File: src/rtl/diferencial_receptor.sv
// NRZI receiver for the serial lane: synchronises the line level, decodes
// transitions to 1s, and tracks link activity through a run-length counter.
//
// state    | meaning
// ---------+----------------------------------------------------------
// INACTIVO | electrical idle; waiting for the first decoded 1
// ACTIVO   | link active; counting consecutive decoded 0s toward idle
module diferencial_receptor #(
    parameter int IDLE_CYC = 16,
    parameter int CNT_W    = 8
) (
    input  logic clk,
    input  logic rst,
    input  logic enb,
    input  logic entrada,
    output logic salida,
    output logic RxValid,
    output logic RxElecIdle
);

    typedef enum logic {
        INACTIVO = 1'b0,
        ACTIVO   = 1'b1
    } estado_t;

    localparam logic [CNT_W-1:0] CNT_FIN = CNT_W'(IDLE_CYC - 1);

    logic             sync1;
    logic             sync2;
    logic             linea_prev;
    logic             bit_dec;
    logic             salida_nx;
    logic [CNT_W-1:0] cnt;
    logic [CNT_W-1:0] cnt_nx;
    estado_t          estado;
    estado_t          estado_nx;

    assign bit_dec = sync2 ^ linea_prev;

    // The synchroniser keeps tracking while disabled so re-enabling sees a
    // settled reference and cannot decode a stale transition.
    always_ff @(posedge clk) begin
        if (!rst) begin
            sync1      <= 1'b0;
            sync2      <= 1'b0;
            linea_prev <= 1'b0;
            salida     <= 1'b0;
            cnt        <= '0;
            estado     <= INACTIVO;
            RxValid    <= 1'b0;
            RxElecIdle <= 1'b1;
        end else begin
            sync1      <= entrada;
            sync2      <= sync1;
            linea_prev <= sync2;
            salida     <= salida_nx;
            cnt        <= cnt_nx;
            estado     <= estado_nx;
            RxValid    <= (estado_nx == ACTIVO);
            RxElecIdle <= (estado_nx != ACTIVO);
        end
    end

    always_comb begin
        estado_nx = estado;
        cnt_nx    = '0;
        salida_nx = 1'b0;
        if (!enb) begin
            estado_nx = INACTIVO;
        end else begin
            salida_nx = bit_dec;
            case (estado)
                INACTIVO: begin
                    if (bit_dec) estado_nx = ACTIVO;
                end
                ACTIVO: begin
                    // The IDLE_CYC-th consecutive 0 ends the active period.
                    if (!bit_dec) begin
                        if (cnt == CNT_FIN) estado_nx = INACTIVO;
                        else                cnt_nx    = cnt + 1'b1;
                    end
                end
                default: estado_nx = INACTIVO;
            endcase
        end
    end

endmodule

File: config.mk
export PLATFORM = ihp-sg13g2
export DESIGN_NAME = diferencial_receptor
export DESIGN_NICKNAME = d
export VERILOG_FILES = /design/src/rtl/diferencial_receptor.sv
export SDC_FILE = /design/constraint.sdc
export NUM_CORES = 1
export LEC_CHECK = 0
export ABC_AREA = 1
export ABC_CLOCK_PERIOD_IN_PS = 800
export BUFFER_PORTS_ARGS = -buffer_cell sg13g2_buf_2
export CAP_MARGIN = 20
export CORE_AREA = 35 35 98 101
export CTS_CLUSTER_SIZE = 7
export DETAILED_ROUTE_END_ITERATION = 8
export DIE_AREA = 0 0 133 136
export PLACE_DENSITY = 0.46
export SYNTH_ARGS = -nofsm -noshare
export SYNTH_HDL_FRONTEND = slang
export SYNTH_SLANG_ARGS = --single-unit
File: constraint.sdc
create_clock -name clk -period 0.8 [get_ports clk]
set_input_delay 0.16 -clock clk [delete_from_list [all_inputs] [get_ports clk]]
set_output_delay 0.16 -clock clk [all_outputs]
set_load 0.02 [all_outputs]
## Word-level counts from Yosys, hierarchy flattened

Cells that the tools add are included.

| storage, ports and cells | value |
|---|---|
| flip-flop bits (word level) | 14 |
| input bits | 4 |
| output and inout bits | 3 |
| logic and storage cells | 21 |

| cells by class | value |
|---|---|
| add/subtract/negate cells | 1 |
| eq/ne operators | 1 |
| multiplexer cells | 5 |
| bitwise logic cells | 5 |
| reduce and logical (&&, ||, !) cells | 2 |

Operator list:

| operator | count |
|---|---|
| adder 8 x 1 -> 8 bit, second input constant | 1 |
| == test 8 x 4 -> 1 bit, second input constant | 1 |
| OR reduction 5 bit | 1 |
| 2-to-1 mux 1 bit | 4 |
| NOT 1 bit | 4 |
| case mux 1 bit (2 select lines) | 1 |
| AND reduction 2 bit | 1 |
| bitwise XOR 1 bit | 1 |

## Depth between registers and ports, before layout

Gate-level depths: netlist of the first run.

| depth | value |
|---|---|
| depth after elaboration | 6 |
| depth in mapped cells | 7 |

## Least setup slack after synthesis of the first run

No wires, ideal clock.

| timing path | value |
|---|---|
| path kind | flip-flop to flip-flop |
| start | register cnt[2] |
| end | register cnt[7] |
| library setup time | 0.119 ns |
| data arrival time | 0.709 ns |
| path slack | -0.028 ns |
| stages on the path, launching flop included | 6 |
| path buffers | 0 |
| path through | dfrbpq_1 nand3_1 nor3_2 nand3_1 nand2_1 nor2b_2 |

| between the ends | value |
|---|---|
| longest elaborated chain between the ends | 2 |
| elaborated cells on any way between the ends | 3 |
| those cells by class | add/sub (1); eq/ne (1); reduce/logical (1) |

Ends and longest elaborated chain:

| item | RTL line | text |
|---|---|---|
| start: declaration | 33 | `logic [CNT_W-1:0] cnt;` |
| start signal: assignment | 57 | `cnt <= cnt_nx;` |
| parallel branches: the longest is 2 deep, another holds adder 8 x 1 -> 8 bit | n/a |  |

Parallel ways; which one is timed is not known.
A chain may end at the register's enable or synchronous reset.

## Worst setup path after layout of the first run

| timing path | value |
|---|---|
| start | register cnt[0] |
| end | register cnt[7] |

Same word-level chain as after synthesis.

==> results by stage, run 1 <==
Status:
- The flow ran to the end, but the final reports show violations.
- The final reports fail on setup timing.

Floorplan:
- The die width is 133 um.
- The placeable core region is 0.00380 sq mm.
- 7 I/O pins were placed.
- The die is 136 um tall.
- The flow inserted 0 tap cells.
- The floorplan row count is 16.
- The area enclosed by the die boundary is 0.0181 sq mm.
- For this configuration, the core starts out at a cell density of 28.2%.

Route:
- Wires add up to 1.56 mm.
- The detailed-route DRC error count is 0.
- The pre-antenna-repair detailed-routing pass consisted of 3 iterations.
- The routed layout has 437 vias.
- The detailed router finished its first iteration with 12 violations.
- After detailed routing, the average wire length per cell comes to 15.2 um.
- The remaining number of nets flagged by the antenna check after routing is 0.
- Using the TritonRoute via totals, the vias-per-cell ratio works out to 4.24.

Clocking:
- CTS built an H-tree with a depth of 1.
- The later pin in the worst-skew pair is clocked with a latency of 180 ps.
- The TritonCTS clock tree is built.
- The clock net in this run drives a total of 14 sinks.
- The tree is rooted in a buf_2.
- Clock-pin slew was measured on the worst setup and hold paths at 80 ps.
- The deepest clock path buffer count is 2.
- Counting the buffers created by CTS gives 3.

Timing:
- The number of pins with negative max-slew slack in the final report came to 0.
- The maximum clock skew at final layout is 0.886 ps.
- Setup violations remaining at the end of the flow were counted as 8.
- At the pin with the least slew margin, the transition time is 144 ps.
- The number of max-fanout violations in the final report is 0.
- The number of hold violations in the final report was 0.
- The setup total negative slack is -294 ps.
- After layout, the worst path uses 109% of the clock period.
- Setup repair after global routing could not meet its margin everywhere.
- Hold timing on the final database bottoms out at a slack of 120 ps.
- Timing would allow up to 1140 MHz.
- After layout, the minimum clock period comes to 876 ps.
- Measured against its own limit, the worst slew margin works out to 94.2%.
- The slack of the critical path is -75.7 ps.

Placement:
- Summing all placed instances gives a cell area of 0.00135 sq mm.
- Buffers placed on the I/O ports in this run total 6.
- The placement-stage worst setup slack is -120 ps.
- The number of placed instances, taps included, is 96.
- The estimated wirelength of the detail-placed design is 1.22 mm.
- The congestion estimate from routability-driven global placement came to 0.455.

Yosys:
- The number of standard cells after synthesis is 60.
- The combined area of all synthesized cells is 0.00107 sq mm.
- The average instance in the mapped netlist occupies 17.9 sq um.
- The number of flip-flops and latches in the synthesized netlist is 14.
- The distinct cell type count of the synthesized netlist is 16.
- Summing the sequential cell areas from Yosys gives 64.0% of the chip area.
- For this run, the number of Yosys warnings is 1.

Layout:
- The net count of the finished layout is 108.
- The cell area after layout is 0.00143 sq mm.
- The filler cell count is 264.
- The final instance count without filler cells is 103.
- The repair_antennas step left the layout with diodes totalling 0.
- Once layout is complete, the utilization of the core stands at 37.6%.
- The area added between synthesis and finish is 33.5%.
- In the final layout, the share of cells above drive strength 1 is 21.4%.

Global route:
- The number of global-route vias before repair is 468.
- The global route total overflow is 0.
- The maximum number of pins on one net before global-route repair is 9.
- The first global-routing pass estimated 2.63 mm of wire.
- The initial antenna violation count is 0.
- Global routing consumed, over all layers together, 1.36% of the routing resources.

Setup path:
- The critical path goes through nand3_1 > nor3_2 > buf_1 > nand4_1 > nand2_2 > nor2b_2.
- The critical path's slowest cell is dfrbpq_1.
- At the worst endpoint, the required time is 880 ps.
- The type of element launching the critical path is a register.
- On the worst path, the slowest cell contributes a delay of 210 ps.
- At the worst endpoint, the arrival time is 950 ps.
- In this run the worst path has a maximum fanout of 3.
- The critical path class is register to register.
- Setup slack on the worst reg-to-reg path comes out at -80 ps.
- The worst setup path is captured at a register.

Power and ir drop:
- The static leakage is 149 nW.
- The completed layout was analyzed and its total power is 1.21 mW.
- The cell area power density is 847 mW/mm^2.
- The worst vdd rail ir drop is 5.45 mV.

Worst hold path:
- The type of the tightest min-delay check is input pin to register.

Flow run:
- The number of max-cap violations is 0.
==> placed cells by master, fill, tap and decap left out <==
master / n
nor3_1: 3
nand3_1: 3
and2_1: 1
nand4_1: 1
inv_1: 8
a21oi_2: 1
inv_4: 1
xnor2_1: 2
buf_4: 1
nor3_2: 1
xor2_1: 1
buf_2: 10
dfrbpq_2: 3
nor2_2: 1
a21oi_1: 2
tiehi: 14
nor2b_2: 2
nand2_2: 2
nand2_1: 7
buf_1: 19
nor2_1: 9
dfrbpq_1: 11
==> kinds of logic after synthesis <==
group	share of synthesized area, %
AO/OA/AOI/OAI	2.54
XOR/XNOR	4.06
buffers and inverters	4.74
flip-flops	64.0
other	0.677
AND/OR/NAND/NOR	24.0
==> state kept, by name, indices dropped and copies added, names as in the netlist <==
name,flops
estado,1
RxElecIdle,1
sync2,1
sync1,1
salida,1
linea_prev,1
cnt,8
==> cells in the mapped netlist <==
cell type  count  area, sq um
nand3_1        3         27.2
nand2_1        9         65.3
nor3_1         3         27.2
and2_1         1         9.07
nor2_1         9         65.3
tiehi          1         7.26
inv_2          1         7.26
a21oi_1        3         27.2
dfrbpq_1      14          686
nor3_2         1         16.3
nor2b_2        2         25.4
nor2_2         1         10.9
xor2_1         1         14.5
inv_1          8         43.5
nand4_1        1         10.9
xnor2_1        2         29.0
==> critical path, delay by kind of cell, from the launching register on <==
family / cells / cell delay, ps
and+or+nand+nor: 5 / 470
DFF: 1 / 210
buffers and inverters: 1 / 100
==> layout make-up <==
cell class | instances | area [sq um] | share of cell area (%)
Clock buffer | 4 | 34.5 | 2.41
Inverter | 9 | 54.4 | 3.80
Multi-Input combinational cell | 36 | 341 | 23.8
Sequential cell | 14 | 691 | 48.3
Tie cell | 14 | 102 | 7.10
Timing Repair Buffer | 26 | 209 | 14.6
==> metal layers <==
metal | wire (um) | track usage [%] | vias up
Metal5 | 0 | 0 | -
Metal4 | 18 | 0 | 0
Metal3 | 610 | 2.01 | 6
Metal2 | 934 | 3.63 | 164
Metal1 | - | - | 267
==> report_power, final <==
group,internal (mW),total (mW),switching [mW]
sequential,0.941,0.944,0.00231
clock,0.0896,0.234,0.144
combinational,0.0147,0.0351,0.0204
==> path summary, 6_finish.rpt <==
path                                         from  cells past startpoint           endpoint
worst min register to register   sync1$_SDFF_PN0_                      2   sync2$_SDFF_PN0_
worst min-delay path                      entrada                      3   sync1$_SDFF_PN0_
worst max-delay path            cnt[0]$_SDFF_PP0_                      6  cnt[7]$_SDFF_PP0_
worst max register to register  cnt[0]$_SDFF_PP0_                      6  cnt[7]$_SDFF_PP0_
==> what timing repair did <==
action	in CTS	in global routing
hold buffers	0	0
setup endpoints to repair	9	10
gates resized for setup	2	2
setup buffers	3	1
pin swaps	3	2
Note: power is estimated with default switching activity, not from simulation.
==> run 2: changes to the inputs <==
Settings changed: GPL_TIMING_DRIVEN set to 0.
==> run 2 against run 1 <==
The flow still finishes with violations (setup timing). Cell count down 9.7%. Wire length is 1.0% lower. Via count down 5.5%. Clock power shrank 5%. Highest routed layer is now Metal3.
==> results by stage, run 2 (synthesized netlist as in run 1, its figures left out) <==
Timing:
- The portion of the clock cycle consumed by the worst path in the final layout is 113% (+3.7 points).
- The number of pins with negative max-slew slack in the final report is 0 (unchanged).
- The maximum clock skew at final layout is 4.66 ps (+3.78 ps).
- The headroom to the max-slew limit came to 93.5% (-0.74 points).
- The final setup violation count was 9 (+1).
- The number of max-fanout violations in the final report came to 0 (unchanged).
- The actual transition at the worst max-transition pin came to 163 ps (+18.7 ps).
- The number of hold violations in the final report was 0 (unchanged).
- The post-route minimum period was 905 ps (+29.4 ps).
- The setup total negative slack is -439 ps (-145 ps).
- The top achievable clock speed is 1100 MHz (-3.2%).
- Setup repair after global routing could not meet its margin everywhere.
- The slack of the critical path came to -105 ps (-29.4 ps).

Route:
- The remaining number of nets flagged by the antenna check after routing is 0 (unchanged).
- The number of DRC markers in iteration 0 was 9 (-3).
- The average wire length per cell after detail routing was 16.6 um (+9.6%).
- The via density per instance came to 4.44 (+4.7%).
- The number of vias after detailed routing is 413 (-5.5%).
- The length of the first detailed-routing pass in iterations came to 4 (+1).
- The detailed-route DRC error count is 0 (unchanged).
- The total routed wirelength is 1.55 mm (-1.0%).

Floorplan:
- The tapcell count is 0 (unchanged).
- The die width came to 133 um (unchanged).
- The placeable core region is 0.00380 sq mm (unchanged).
- The top-level I/O count is 7 (unchanged).
- The area enclosed by the die boundary is 0.0181 sq mm (unchanged).
- The y dimension of the die was 136 um (unchanged).
- The floorplan row count is 16 (unchanged).
- The initial standard-cell utilization of the core is 28.2% (unchanged).

Layout:
- The flip-flop count of the largest register after layout is 8 (unchanged).
- The library cells used most frequently in the layout, excluding fill and tap cells, are tiehi (14), buf_1 (10), dfrbpq_1 (9), buf_2 (9).
- The fraction of layout cells with a size suffix above 1 is 29.0% (+7.7 points).
- The number of nets in the final layout is 98 (-9.3%).
- More flip-flops sit in one register than any other, and that register is cnt.
- The post-route core utilization is 36.6% (-1.0 points).
- The most frequent standard cell in the layout excluding fill and tap cells is tiehi.
- The number of antenna repair diodes is 0 (unchanged).
- Compared with the post-synthesis result, the final layout area differs by 29.8%.
- The cell area after layout is 0.00139 sq mm (-2.8%).

Power and ir drop:
- The worst vdd rail ir drop is 5.35 mV (-1.9%).
- The static leakage is 155 nW (+4.1%).
- The cell area power density came to 863 mW/mm^2 (+1.9%).
- The overall power after layout is 1.20 mW (-0.99%).

Clocking:
- The CTS buffer count is 3 (unchanged).
- The H-tree level count is 1 (unchanged).
- The clock insertion delay at the later pin of the skew report is 170 ps (about the same).
- The root buffer cell chosen for the clock tree is buf_2.
- The deepest clock path buffer count is 2 (unchanged).
- The number of sinks on the clock net is 14 (unchanged).
- The TritonCTS clock tree is built.
- The post-CTS clock slew at the launch and capture registers of the worst setup and hold paths is 80 ps (about the same).
- The number of buffers added to fix hold violations after cts is 0 (unchanged).

Placement:
- The placement-stage worst setup slack is -194 ps (-74.1 ps).
- The instance area at placement was 0.00123 sq mm (-9.1%).
- The estimated wirelength of the detail-placed design was 1.10 mm (-10%).
- The final estimated routing congestion in global placement was 0.453 (-0.42%).
- The number of buffers added on ports is 6 (unchanged).

Status:
- The checks that failed: setup timing.
- The run finished, with violations left.

Setup path:
- The data required time of the critical path came to 860 ps (-20 ps).
- The critical path data arrival time is 970 ps (+20 ps).
- The critical path in this run is classified as register to register.
- The maximum fanout along the worst path is 4 (+1).
- The worst setup path is launched from a register.
- The worst setup path is captured at a register.

Global route:
- The initial antenna violation count came to 0 (unchanged).
- The total routing usage reported by global routing is 1.27% (-0.094 points).
- The global route total overflow is 0 (unchanged).
- The maximum number of pins on one net before global-route repair was 9 (unchanged).
- The first-pass GRT wire length was 2.48 mm (-5.8%).
- The number of global-route vias before repair came to 448 (-4.3%).

Flow run:
- The number of max-cap violations was 0 (unchanged).

Worst hold path:
- The type of the tightest min-delay check is input pin to register.
[run 2: changes by cell type in the layout (fill, tap and decap cells not counted), sizes merged]
cell,before,now
buf,30,20
[run 2: timing repair]
item,4_1_cts,5_1_grt
setup endpoints to repair,9,10
hold endpoints to repair,0,0
resized for setup,9,0
pin swaps,6,3
setup buffers,10,1
[run 2: routing by layer]
| metal | track usage (%) | wire (um) | up-vias |
|---|---|---|---|
| Metal5 | 0 | 0 | - |
| Metal2 | 3.30 | 956 | 162 |
| Metal3 | 1.93 | 592 | 0 |
| Metal4 | 0 | 0 | 0 |
| Metal1 | - | - | 251 |
[run 2: worst paths after layout]
kind                                        start           endpoint  slack [ps]  cells after the start
worst max register to register  cnt[2]$_SDFF_PP0_  cnt[7]$_SDFF_PP0_        -110                      5
worst max-delay path            cnt[2]$_SDFF_PP0_  cnt[7]$_SDFF_PP0_        -110                      5
worst min-delay path                      entrada   sync1$_SDFF_PN0_         120                      3
worst min register to register   sync1$_SDFF_PN0_   sync2$_SDFF_PN0_         270                      2
[run 2: through the flow]
stage               std cells  hold WS, ps
finish                     93          123
global route               93          112
CTS                        92          116
detailed placement         79          252
global placement           79          246
floorplan                  73          239
[run 2: where the power goes]
part / internal (mW) / total (mW) / switching, mW
sequential: 0.943 / 0.946 / 0.00237
combinational: 0.0120 / 0.0315 / 0.0195
clock: 0.0893 / 0.223 / 0.134
total: 1.04 / 1.20 / 0.156
[run 2: critical path, stage by stage, from the launching register on]
cell and delay (ps):
dfrbpq_2 200, nand3_1 160, nor3_2 160, nand3_1 130, nand2_1 50, nor2b_2 90
[run 2: final cells by class]
cell class              instances  area [sq um]
multi-input cells              36           367
fillers                       249          2410
clock buffers                   4          34.5
tie cells                      14           102
repair buffers                 16           143
flip-flops and latches         14           695
inverters                       9          50.8
